===== src/rtl/seq_multiplier_if.sv =====
// Operand/result bundle between a requester and the sequential multiplier.
// Latency: none (wires only).
// Backpressure: the requester must hold start until busy is low; start is not queued.
interface seq_multiplier_if #(
  parameter int WIDTH = 4
);
  logic               ena;
  logic               start;
  logic [WIDTH-1:0]   a;
  logic [WIDTH-1:0]   b;
  logic               signed_mode;
  logic               acc_mode;
  logic               busy;
  logic               done;
  logic [2*WIDTH-1:0] product;

  modport master (
    output ena, start, a, b, signed_mode, acc_mode,
    input  busy, done, product
  );

  modport slave (
    input  ena, start, a, b, signed_mode, acc_mode,
    output busy, done, product
  );
endinterface


===== src/rtl/seq_multiplier.sv =====
// Shift-and-add multiplier, unsigned or two's-complement, optional accumulate.
// Latency: WIDTH+1 enabled cycles from accept to done; one op per WIDTH+2 cycles.
// Backpressure: start only sampled in IDLE; ena=0 freezes all state and outputs.
module seq_multiplier #(
  parameter int WIDTH = 4
) (
  input  logic             clk,
  input  logic             rst_n,
  seq_multiplier_if.slave  bus
);
  localparam int PW = 2 * WIDTH;
  localparam int CW = $clog2(WIDTH);

  localparam logic [1:0] S_IDLE = 2'd0;
  localparam logic [1:0] S_RUN  = 2'd1;
  localparam logic [1:0] S_DONE = 2'd2;

  logic [1:0]       state_q,   state_d;
  logic [CW-1:0]    cnt_q,     cnt_d;
  logic [PW-1:0]    mcand_q,   mcand_d;
  logic [WIDTH-1:0] mplr_q,    mplr_d;
  logic [PW-1:0]    sum_q,     sum_d;
  logic             neg_q,     neg_d;
  logic             acc_q,     acc_d;
  logic [PW-1:0]    product_q, product_d;

  logic [WIDTH-1:0] mag_a;
  logic [WIDTH-1:0] mag_b;
  logic [PW-1:0]    sum_step;
  logic [PW-1:0]    res;

  // Next-state, datapath step and result commit, all gated by ena
  always_comb begin
    state_d   = state_q;
    cnt_d     = cnt_q;
    mcand_d   = mcand_q;
    mplr_d    = mplr_q;
    sum_d     = sum_q;
    neg_d     = neg_q;
    acc_d     = acc_q;
    product_d = product_q;

    // Magnitudes; the most negative value maps to 2^(WIDTH-1), still fits unsigned
    mag_a = (bus.signed_mode && bus.a[WIDTH-1]) ? (~bus.a + 1'b1) : bus.a;
    mag_b = (bus.signed_mode && bus.b[WIDTH-1]) ? (~bus.b + 1'b1) : bus.b;

    // Partial sum including this step's add, so the last step can commit directly
    sum_step = sum_q + (mplr_q[0] ? mcand_q : '0);
    res      = neg_q ? (~sum_step + 1'b1) : sum_step;

    if (bus.ena) begin
      case (state_q)
        S_IDLE: begin
          if (bus.start) begin
            state_d = S_RUN;
            cnt_d   = '0;
            mcand_d = {{WIDTH{1'b0}}, mag_a};
            mplr_d  = mag_b;
            sum_d   = '0;
            neg_d   = bus.signed_mode & (bus.a[WIDTH-1] ^ bus.b[WIDTH-1]);
            acc_d   = bus.acc_mode;
          end
        end
        S_RUN: begin
          sum_d   = sum_step;
          mcand_d = mcand_q << 1;
          mplr_d  = mplr_q >> 1;
          cnt_d   = cnt_q + 1'b1;
          if (cnt_q == CW'(WIDTH - 1)) begin
            state_d   = S_DONE;
            product_d = acc_q ? (product_q + res) : res;
          end
        end
        S_DONE: state_d = S_IDLE;
        default: state_d = S_IDLE;
      endcase
    end
  end

  // State registers; reset aborts any operation and clears the result
  always_ff @(posedge clk or negedge rst_n) begin
    if (!rst_n) begin
      state_q   <= S_IDLE;
      cnt_q     <= '0;
      mcand_q   <= '0;
      mplr_q    <= '0;
      sum_q     <= '0;
      neg_q     <= 1'b0;
      acc_q     <= 1'b0;
      product_q <= '0;
    end else begin
      state_q   <= state_d;
      cnt_q     <= cnt_d;
      mcand_q   <= mcand_d;
      mplr_q    <= mplr_d;
      sum_q     <= sum_d;
      neg_q     <= neg_d;
      acc_q     <= acc_d;
      product_q <= product_d;
    end
  end

  assign bus.busy    = (state_q == S_RUN) || (state_q == S_DONE);
  assign bus.done    = (state_q == S_DONE);
  assign bus.product = product_q;
endmodule


===== src/flat_wrapper.sv =====
// flat-port wrapper written by rule: the top's interface ports become plain ports
module seq_multiplier_flat 
#(
  parameter int WIDTH = 4
)
  (clk, rst_n, bus_ena, bus_start, bus_a, bus_b, bus_signed_mode, bus_acc_mode, bus_busy, bus_done, bus_product);
  seq_multiplier_if #(.WIDTH(WIDTH)) bus_i ();
  input  logic clk;
  input  logic rst_n;
  input wire logic [$bits(bus_i.ena)-1:0] bus_ena;
  input wire logic [$bits(bus_i.start)-1:0] bus_start;
  input wire logic [$bits(bus_i.a)-1:0] bus_a;
  input wire logic [$bits(bus_i.b)-1:0] bus_b;
  input wire logic [$bits(bus_i.signed_mode)-1:0] bus_signed_mode;
  input wire logic [$bits(bus_i.acc_mode)-1:0] bus_acc_mode;
  output wire logic [$bits(bus_i.busy)-1:0] bus_busy;
  output wire logic [$bits(bus_i.done)-1:0] bus_done;
  output wire logic [$bits(bus_i.product)-1:0] bus_product;
  assign bus_i.ena = bus_ena;
  assign bus_i.start = bus_start;
  assign bus_i.a = bus_a;
  assign bus_i.b = bus_b;
  assign bus_i.signed_mode = bus_signed_mode;
  assign bus_i.acc_mode = bus_acc_mode;
  assign bus_busy = bus_i.busy;
  assign bus_done = bus_i.done;
  assign bus_product = bus_i.product;
  seq_multiplier #(.WIDTH(WIDTH)) u_core (.clk(clk), .rst_n(rst_n), .bus(bus_i));
endmodule

===== config.mk =====
export PLATFORM = asap7
export DESIGN_NAME = seq_multiplier_flat
export DESIGN_NICKNAME = d
export VERILOG_FILES = /design/src/rtl/seq_multiplier_if.sv /design/src/rtl/seq_multiplier.sv /design/src/flat_wrapper.sv
export SDC_FILE = /design/constraint.sdc
export NUM_CORES = 1
export LEC_CHECK = 0
export BUFFER_PORTS_ARGS = -buffer_cell BUFx4_ASAP7_75t_R
export CAP_MARGIN = 40
export CORE_MARGIN = 1
export CORE_UTILIZATION = 55
export CORNER = TC
export CTS_BUF_LIST = BUFx4_ASAP7_75t_R
export CTS_CLUSTER_SIZE = 12
export DETAILED_ROUTE_END_ITERATION = 8
export MAX_ROUTING_LAYER = M5
export PLACE_DENSITY = 0.83
export SLEW_MARGIN = 10
export SYNTH_ARGS = -nofsm -noshare
export SYNTH_HDL_FRONTEND = slang
export SYNTH_SLANG_ARGS = --single-unit

===== constraint.sdc =====
# times in ps, capacitances in fF
create_clock -name clk -period 800 [get_ports clk]
set_input_delay 80 -clock clk [delete_from_list [all_inputs] [get_ports clk]]
set_output_delay 80 -clock clk [all_outputs]
set_load 5 [all_outputs]

==> results by stage, run 1 <==
Run status:
- The flow ran to the end, and the final reports show no timing, DRC or antenna violations.

Setup path:
- Traced cell by cell, the critical path runs through NOR2x1, FAx1, FAx1, INVx1, OA211x2, OR2x2, XOR2x2, FAx1, FAx1, FAx1, INVx1, OR3x1, OA21x2, OR3x1, INVx1, AOI211x1.
- The nature of the critical path startpoint is a register.
- The flop-to-flop setup slack is 156 ps.
- The highest net fanout along the worst path is 5.
- The most frequent cell on the critical path is FAx1_ASAP7_75t_R.
- The largest single stage delay on the critical path is 89 ps.
- The worst setup path is of the reg -> reg kind.
- Grouping stages by cell kind, the critical path spends the most delay in adder cells.
- STA classifies the critical path endpoint as a register.
- The largest individual stage delay along the critical path comes from the cell FAx1_ASAP7_75t_R.
- For the worst setup path, the data arrival time is 694 ps.
- The number of buffers and inverters on the critical path is 3.
- For the worst setup path, the data required time is 849 ps.

Drt:
- The count of vias placed by the detailed router is 2700.
- The DRC violation count after routing is 0.
- The number of DRC violations after detailed-routing iteration 0 is 50.
- The routed design has 681 µm of wire.
- In the routed layout, each cell is associated on average with a via count of 6.87.
- The remaining number of nets flagged by the antenna check after routing is 0.
- The routed length per instance is 1.73 µm.
- The first detailed-routing pass took 4 iterations.

Global route:
- For this run the aggregate overflow at the end of global routing stands at 0.
- The maximum number of pins on one net before global-route repair is 35.
- The first global-routing pass estimated 1180 µm of wire.
- The number of global-route vias before repair is 2652.
- Global routing used 10.6% of the available tracks across all layers.

Clock tree:
- TritonCTS built the clock tree.
- Post-CTS repair changed the size of 0 cells.
- For the worst-skew pair, the clock arrives at the later sink with an insertion delay of 56 ps.
- For this design, the sink count on the clock tree is 34.
- The clock passes through at most 2 buffers.
- The tree is rooted in a BUFx4_ASAP7_75t_R.
- The CTS buffer count is 5.
- The number of hold buffers added after CTS is 0.
- The CTS H-tree depth is 2.
- The post-CTS setup-driven buffer insertion count is 0.
- Clock-pin slew was measured on the worst setup and hold paths at 23 ps.

Place:
- Including well taps, the total number of placed cells is 385.
- In this run the cell area measured after placement is 43.9 µm².
- The last weighted congestion value of the routability-driven placer is 0.583.
- The HPWL reported at the end of detailed placement is 530 µm.
- The number of I/O port buffers is 23.

Logic synthesis:
- Among all flip-flop cells after synthesis, the most frequent one is DFFASRHQNx1_ASAP7_75t_R.
- In this run, synthesis produced a sequential element count of 34.
- The synthesized netlist occupies a cell area of 39.9 µm².
- For this run, the number of Yosys warnings is 1.
- The average size of a mapped cell is 0.141 µm².
- The share of synthesized flip-flops with an asynchronous set or reset is 100%.
- The cell count after synthesis came out at 283.
- Summing the sequential cell areas from Yosys gives 32.3% of the chip area.
- The unique cell type count in the Yosys netlist is 47.

Pwr:
- The peak supply drop is 2150 µV.
- Summed over all nets, the switching power comes to 214 µW.
- Combinational cells account for 67.4% of the total power.
- The power per standard cell area is 10100 nW/µm².
- The total power of the final layout is 450 µW.
- Cell internal power was estimated by the tool at 235 µW.
- The leakage power is 0.0301 µW.
- Net switching is 47.7% of the power.
- The clock power share is 7.0%.
- The share of power burned in registers is 25.7%.

STA:
- At the pin with the least slew margin, the transition time is 141 ps.
- The number of pins exceeding their max-slew limit in the final report is 0.
- The final setup violation count is 0.
- Headroom to the max-slew limit came out at 55.8%.
- Setup repair after global routing left no endpoint under its margin.
- The ratio of final minimum period to clock period is 80.6%.
- After layout, the minimum clock period comes to 644 ps.
- The total negative setup slack is 0 ps.
- Between clock sinks in the finished design, the worst skew comes to 3.59 ps.
- The final hold violation count came to 0.
- The highest achievable clock rate is 1550 MHz.

Finish:
- The share of final-layout standard cells stronger than drive strength 1 is 31.1%.
- The number of fill cells in the layout is 386.
- The post-layout instance area is 44.6 µm².
- The final cell count without fillers is 393.
- For this run, the post-layout net count is 351.
- The repair_antennas step left the layout with diodes totalling 0.
- From synthesis to final layout, the design area changed by 11.8%.

Min path:
- The tightest min-delay check is of the in -> async type.

Floorplanning:
- The vertical die dimension is 10.5 µm.
- The area of the die is 111 µm².
- The initial utilization of the core area, before any placement, comes to 56.2%.
- Row generation in the floorplan step produced 31 rows.
- The chip width is 10.5 µm.
- The top-level I/O count is 24.
- The core region area is 71.0 µm².

Job:
- The max-cap violation count is 0.
logic make-up (layout without fill, tap and decap cells):
| group | Yosys count | after routing | share of synthesized area (%) |
|---|---|---|---|
| AO/OA/AOI/OAI | 99 | 99 | 30.1 |
| AND/OR/NAND/NOR | 72 | 72 | 17.2 |
| buffers and inverters | 48 | 63 | 7.90 |
| flip-flops | 34 | 34 | 32.3 |
| XOR/XNOR | 20 | 20 | 8.19 |
| adder cells (fa/ha/maj) | 9 | 9 | 4.24 |
| other | 1 | 34 | 0.110 |
worst register-to-register path, stage delays in order (launching register included):
cell                     delay, ps
DFFASRHQNx1_ASAP7_75t_R         80
NOR2x1_ASAP7_75t_R              31
FAx1_ASAP7_75t_R                69
FAx1_ASAP7_75t_R                89
INVx1_ASAP7_75t_R               25
OA211x2_ASAP7_75t_R             47
OR2x2_ASAP7_75t_R               26
XOR2x2_ASAP7_75t_R              31
FAx1_ASAP7_75t_R                33
FAx1_ASAP7_75t_R                43
FAx1_ASAP7_75t_R                45
INVx1_ASAP7_75t_R               19
OR3x1_ASAP7_75t_R               31
OA21x2_ASAP7_75t_R              18
OR3x1_ASAP7_75t_R               29
INVx1_ASAP7_75t_R               11
AOI211x1_ASAP7_75t_R            10
cell usage after synthesis (3+ instances only):
library cell / instances / area [µm²]
AND3x1_ASAP7_75t_R: 7 / 0.612
XNOR2x2_ASAP7_75t_R: 13 / 2.08
NOR2x1_ASAP7_75t_R: 7 / 0.612
XNOR2x1_ASAP7_75t_R: 3 / 0.525
BUFx3_ASAP7_75t_R: 4 / 0.350
BUFx2_ASAP7_75t_R: 9 / 0.656
AOI21x1_ASAP7_75t_R: 10 / 1.17
AND2x2_ASAP7_75t_R: 6 / 0.525
AO221x1_ASAP7_75t_R: 4 / 0.583
OR2x2_ASAP7_75t_R: 9 / 0.787
AO21x1_ASAP7_75t_R: 26 / 2.27
XOR2x2_ASAP7_75t_R: 3 / 0.481
OA21x2_ASAP7_75t_R: 10 / 1.02
DFFASRHQNx1_ASAP7_75t_R: 34 / 12.9
BUFx6f_ASAP7_75t_R: 3 / 0.437
OAI22x1_ASAP7_75t_R: 11 / 1.60
INVx1_ASAP7_75t_R: 29 / 1.27
OAI21x1_ASAP7_75t_R: 9 / 1.05
OA211x2_ASAP7_75t_R: 13 / 1.52
NAND2x1_ASAP7_75t_R: 15 / 1.31
OR3x1_ASAP7_75t_R: 16 / 1.40
FAx1_ASAP7_75t_R: 7 / 1.43
AND4x1_ASAP7_75t_R: 3 / 0.306
flip-flops by register name, summed over array words and instances (netlist names):
register            count
u_core.acc_q            1
u_core.bus.product      8
u_core.cnt_q            2
u_core.mcand_q          8
u_core.mplr_q           4
u_core.neg_q            1
u_core.state_q          2
u_core.sum_q            8
worst paths after layout:
check,start,cells after the start,end
worst min register to register,u_core.bus.product[3],1,u_core.bus.product[3]
worst min-delay path,rst_n,1,u_core.bus.product[6]
min in group clk,bus_acc_mode,2,u_core.acc_q
worst max register to register,u_core.mplr_q[0],16,u_core.bus.product[6]
max in group asynchronous,rst_n,1,u_core.mcand_q[2]
worst max-delay path,u_core.mplr_q[0],16,u_core.bus.product[6]
layout make-up:
class                           count  area (µm²)  share of cell area [%]
Multi-Input combinational cell    200        23.8                    53.4
Sequential cell                    34        12.9                    28.9
Timing Repair Buffer               25        2.58                    5.79
Tap cell                           62        1.81                    4.05
Tie cell                           34        1.49                    3.33
Inverter                           30        1.33                    2.97
Clock buffer                        5       0.510                    1.14
Clock inverter                      3       0.204                   0.458
placed cells by master, fill, tap and decap left out, types with 2 or more instances in the layout:
cell / instances
AND4x1_ASAP7_75t_R: 3
OR2x2_ASAP7_75t_R: 9
XNOR2x2_ASAP7_75t_R: 13
OA21x2_ASAP7_75t_R: 10
TIEHIx1_ASAP7_75t_R: 34
AOI22x1_ASAP7_75t_R: 2
AOI21x1_ASAP7_75t_R: 10
OA31x2_ASAP7_75t_R: 2
AND3x1_ASAP7_75t_R: 7
AO221x2_ASAP7_75t_R: 2
INVx1_ASAP7_75t_R: 29
AND2x2_ASAP7_75t_R: 6
INVx2_ASAP7_75t_R: 3
OR3x1_ASAP7_75t_R: 16
OR4x1_ASAP7_75t_R: 2
XNOR2x1_ASAP7_75t_R: 3
OAI21x1_ASAP7_75t_R: 9
OAI22x1_ASAP7_75t_R: 11
NOR2x1_ASAP7_75t_R: 7
MAJx2_ASAP7_75t_R: 2
NAND2x1_ASAP7_75t_R: 15
AO221x1_ASAP7_75t_R: 4
BUFx4_ASAP7_75t_R: 28
AO21x1_ASAP7_75t_R: 26
AO22x1_ASAP7_75t_R: 2
AO31x2_ASAP7_75t_R: 2
DFFASRHQNx1_ASAP7_75t_R: 34
AO32x1_ASAP7_75t_R: 2
FAx1_ASAP7_75t_R: 7
OA211x2_ASAP7_75t_R: 13
XOR2x2_ASAP7_75t_R: 3
power by group through the flow:
stage          sequential (µW)  combinational, µW  clock (µW)
2_1_floorplan             95.8                304           0
3_3_place_gp               116                298           0
3_5_place_dp               117                303           0
4_1_cts                    116                304        31.3
5_1_grt                    118                319        32.9
6_report                   116                303        31.3
per-layer routing:
metal / wire length (µm) / GRT usage, % / vias up
M1: - / - / 1032
M6: 0 / - / 0
M3: 362 / 17.3 / 93
M7: 0 / - / -
M5: 12 / 1.61 / 0
M2: 273 / 18.6 / 1557
M4: 33 / 1.69 / 18
metrics by stage:
stage,worst slack (ps),hold WS (ps),utilization (%)
floorplan,156,53.9,-
global placement,173,56.4,61.6
detailed placement,159,56.6,61.8
CTS,153,36.8,62.9
global route,116,36.7,62.9
finish,156,34.4,62.9
Note: power is estimated with default switching activity, not from simulation.
==> run 2, diff against run 1 <==
--- a/config.mk
+++ b/config.mk
@@ -5,6 +5,7 @@
 export SDC_FILE = /design/constraint.sdc
 export NUM_CORES = 1
 export LEC_CHECK = 0
+export ABC_AREA = 1
 export BUFFER_PORTS_ARGS = -buffer_cell BUFx4_ASAP7_75t_R
 export CAP_MARGIN = 40
 export CORE_MARGIN = 1
@@ -14,7 +15,7 @@
 export CTS_CLUSTER_SIZE = 12
 export DETAILED_ROUTE_END_ITERATION = 8
 export MAX_ROUTING_LAYER = M5
-export PLACE_DENSITY = 0.83
+export PLACE_DENSITY = 0.86
 export SLEW_MARGIN = 10
 export SYNTH_ARGS = -nofsm -noshare
 export SYNTH_HDL_FRONTEND = slang
==> constraint.sdc (replaced) <==
# times in ps, capacitances in fF
create_clock -name clk -period 540 [get_ports clk]
set_input_delay 54 -clock clk [delete_from_list [all_inputs] [get_ports clk]]
set_output_delay 54 -clock clk [all_outputs]
set_load 5 [all_outputs]
==> run 2 against run 1 <==
Compared with the run above:
- the run now ends with setup timing unresolved
- synthesized cell count increased by 2.5%
- cell area increased by 2.6%
- sequential cell count unchanged
- first-iteration DRC count increased by 20%
- area after synthesis decreased by 4.4%
- sequential power increased by 19%
- sequential share of layout area decreased by 0.74 points
- clock skew decreased by 0.31 ps
==> results by stage, run 2 <==
Drt:
- The routed length per instance is 1.49 µm (-14%).
- The DRC violation count after routing came to 0 (unchanged).
- The detail-routed via count per cell is 6.10 (-11%).
- The number of DRC violations after detailed-routing iteration 0 came to 60 (+20%).
- The remaining number of nets flagged by the antenna check after routing is 0 (unchanged).
- The count of vias placed by the detailed router is 2619 (-3.0%).
- The iteration count of the initial detailed-routing pass is 3 (-1).
- The post-detailed-routing wire length is 641 µm (-5.9%).

Logic synthesis:
- The unique cell type count in the Yosys netlist is 31 (-34%).
- The register area share after synthesis came to 33.8% (+1.5 points).
- The area share of xor/xnor cells in the synthesized design is 8.07% (-0.12 points).
- The leading area contributor after synthesis is DFFASRHQNx1_ASAP7_75t_R.
- The area fraction in compound gates after synthesis is 25.4% (-4.7 points).
- The area share of and/or/nand/nor cells after synthesis came to 20.3% (+3.2 points).
- The adder-cell share of the synthesized area is 3.75% (-0.49 points).
- The top-area cell type share of the netlist area came to 33.8% (+1.5 points).
- The total of warnings raised by yosys is 1 (unchanged).
- The most common cell in the synthesized netlist is INVx1_ASAP7_75t_R.
- In the synthesized netlist, the cells that appear most often are INVx1_ASAP7_75t_R (52), DFFASRHQNx1_ASAP7_75t_R (34), NOR2x1_ASAP7_75t_R (30), AO21x1_ASAP7_75t_R (26), NAND2x1_ASAP7_75t_R (25).
- The post-synthesis register bit count is 34 (unchanged).
- The post-synthesis instance area is 38.1 µm² (-4.4%).
- The share of synthesized flip-flops with an asynchronous set or reset is 100% (unchanged).
- After synthesis, the cell types taking the most area are DFFASRHQNx1_ASAP7_75t_R (34%), XOR2x2_ASAP7_75t_R (7.2%), NOR2x1_ASAP7_75t_R (6.9%).
- The commonest register cell after synthesis is DFFASRHQNx1_ASAP7_75t_R.
- The average size of a mapped cell is 0.131 µm² (-6.7%).
- After synthesis, the largest family of logic cells by area is compound AO/OA/AOI/OAI gates.
- The instance count of the mapped netlist is 290 (+2.5%).

Setup path:
- The nature of the critical path startpoint is a register.
- The element type at the critical path end is a register.
- The data required time at the worst endpoint is 579 ps (-270 ps).
- The worst endpoint data arrival time came to 595 ps (-98 ps).
- The highest net fanout along the worst path is 3 (-2).
- The setup path with the least slack is of type reg -> reg.

STA:
- The final hold violation count is 0 (unchanged).
- The final worst-path setup slack is -16.6 ps (-172 ps).
- Setup repair after global routing could not meet its margin everywhere.
- The final setup violation count came to 2 (+2).
- The number of pins exceeding their max-slew limit in the final report was 0 (unchanged).
- The ratio of final minimum period to clock period is 103% (+23 points).
- The measured slew at the worst slew-check pin was 156 ps (+14.6 ps).
- The highest achievable clock rate came to 1800 MHz (+16%).
- The worst relative slew slack came to 51.3% (-4.6 points).
- The largest clock skew in the final design is 3.28 ps (-0.311 ps).
- The shortest period the worst path allows came to 557 ps (-87.9 ps).
- The total negative setup slack is -30.0 ps (-30.0 ps).

Floorplanning:
- The effective utilization at floorplan came to 57.0% (+0.78 points).
- The core region area is 66.9 µm² (-5.7%).
- The chip width is 10.3 µm (-1.8%).
- The top-level I/O count is 24 (unchanged).
- The vertical die dimension was 10.3 µm (-1.8%).
- The number of standard-cell rows in the floorplan is 30 (-3.2%).
- The area of the die is 107 µm² (-3.6%).

Clock tree:
- The clock transition at the registers of the reported paths is 23 ps (about the same).
- The buffer levels on the longest clock path is 2 (unchanged).
- The cell at the root of the clock tree is BUFx4_ASAP7_75t_R.
- The CTS H-tree depth is 2 (unchanged).
- The worst-skew pair later-pin latency is 55 ps (about the same).
- The TritonCTS clock tree is built.
- The CTS buffer count is 5 (unchanged).
- The CTS sink count is 34 (unchanged).

Pwr:
- The leakage power is 0.0322 µW (+7.1%).
- The power per standard cell area is 12300 nW/µm² (+22%).
- The peak supply drop came to 2670 µV (+24%).

Run status:
- The final reports fail on setup timing.
- The run finished, with violations left.

Finish:
- The final cell count without fillers is 429 (+9.2%).
- The utilization of the core after routing came to 68.4% (+5.5 points).
- The antenna diode count is 0 (unchanged).
- The net total in the final layout was 389 (+11%).
- The area growth from synthesis to layout is 20.0%.
- Leaving out fill and tap cells, the most frequent cell in the layout is INVx1_ASAP7_75t_R.
- Leaving out fill and tap cells, the most frequent cells in the layout are INVx1_ASAP7_75t_R (52), DFFASRHQNx1_ASAP7_75t_R (34), TIEHIx1_ASAP7_75t_R (34).
- The share of final-layout standard cells stronger than drive strength 1 is 25.2% (-5.9 points).

Global route:
- The overflow left after global routing is 0 (unchanged).
- The number of global-route vias before repair is 2626 (-0.98%).
- The maximum number of pins on one net before global-route repair was 35 (unchanged).
- The total track usage is 10.1% (-0.47 points).
- The wire length of the first global-routing pass is 1110 µm (-6.0%).

Place:
- The last weighted congestion value of the routability-driven placer was 0.578 (-0.84%).
- The number of I/O port buffers is 23 (unchanged).
- The cell count after placement is 415 (+7.8%).
- The HPWL reported at the end of detailed placement is 512 µm (-3.4%).

Job:
- The max-cap violation count is 0 (unchanged).

Min path:
- The min-delay analysis places its worst path in the category in -> async.
==> run 2: worst paths after layout <==
check	from	endpoint	slack, ps	depth (start not counted)
max	u_core.mplr_q[0]	u_core.bus.product[7]	-17	20
min	rst_n	u_core.sum_q[5]	8	1
max reg2reg	u_core.mplr_q[0]	u_core.bus.product[7]	-17	20
min reg2reg	u_core.bus.product[5]	u_core.bus.product[5]	56	1
max in group asynchronous	rst_n	u_core.acc_q	503	1
min in group clk	bus_acc_mode	u_core.acc_q	25	2
==> run 2: metrics by stage <==
stage / hold WS (ps) / setup slack [ps] / total power [µW] / cell area [µm²]
final: 7.73 / -16.6 / 565 / 45.8
after global routing: 9.84 / -42.5 / 588 / 45.8
after CTS: 10.9 / -17.5 / 559 / 45.5
after detailed placement: 57.1 / -24.6 / 506 / 44.4
after global placement: 55.8 / -3.06 / 500 / 44.4
after floorplan: 32.8 / -76.7 / 445 / 39.6
==> run 2: what timing repair did <==
item	4_1_cts	5_1_grt
pin swaps	9	3
hold buffers	0	0
endpoints found under the setup margin	2	3
cloned	0	0
setup buffers	3	3
gates resized for setup	1	0
endpoints found under the hold margin	0	0
==> run 2: critical path: stages, from the launching register on <==
cell and delay, ps:
DFFASRHQNx1_ASAP7_75t_R 75, NOR2x2_ASAP7_75t_R 18, AND2x4_ASAP7_75t_R 22, FAx1_ASAP7_75t_R 32
FAx1_ASAP7_75t_R 65, INVx1_ASAP7_75t_R 22, BUFx3_ASAP7_75t_R 27, NAND3x2_ASAP7_75t_R 13
NAND2x1_ASAP7_75t_R 12, XOR2x2_ASAP7_75t_R 38, FAx1_ASAP7_75t_R 26, FAx1_ASAP7_75t_R 40
BUFx3_ASAP7_75t_R 31, NAND2x1_ASAP7_75t_R 11, AOI21x1_ASAP7_75t_R 19, INVx1_ASAP7_75t_R 13
AOI21x1_ASAP7_75t_R 14, NAND2x1_ASAP7_75t_R 16, NAND2x1_ASAP7_75t_R 18, AOI21x1_ASAP7_75t_R 12
AOI21x1_ASAP7_75t_R 13
==> run 2: kinds of logic (layout without fill, tap and decap cells) <==
logic type | count (synthesis) | after routing
AO/OA/AOI/OAI | 86 | 86
buffers and inverters | 63 | 109
XOR/XNOR | 19 | 19
flip-flops | 34 | 34
AND/OR/NAND/NOR | 80 | 80
adder cells (fa/ha/maj) | 7 | 7
other | 1 | 34
==> run 2: report_power, final <==
group | switching (µW) | internal (µW)
Sequential | 30.4 | 108
Clock | 26.3 | 18.2
Combinational | 214 | 168
==> run 2: final cells by class <==
cell class	instances	area, µm²
multi-input cells	192	22.1
fillers	337	21.2
flip-flops and latches	34	12.9
repair buffers	46	4.36
inverters	55	2.46
well taps	60	1.75
tie cells	34	1.49
clock buffers	5	0.510
clock inverters	3	0.175
==> run 2: per-layer routing <==
metal,up-vias,wire [µm],GRT usage (%)
M1,1041,-,-
M3,123,351,17.1
M5,0,6,1.32
M4,14,41,1.46
M6,0,0,-
M2,1441,241,17.4
M7,-,0,-
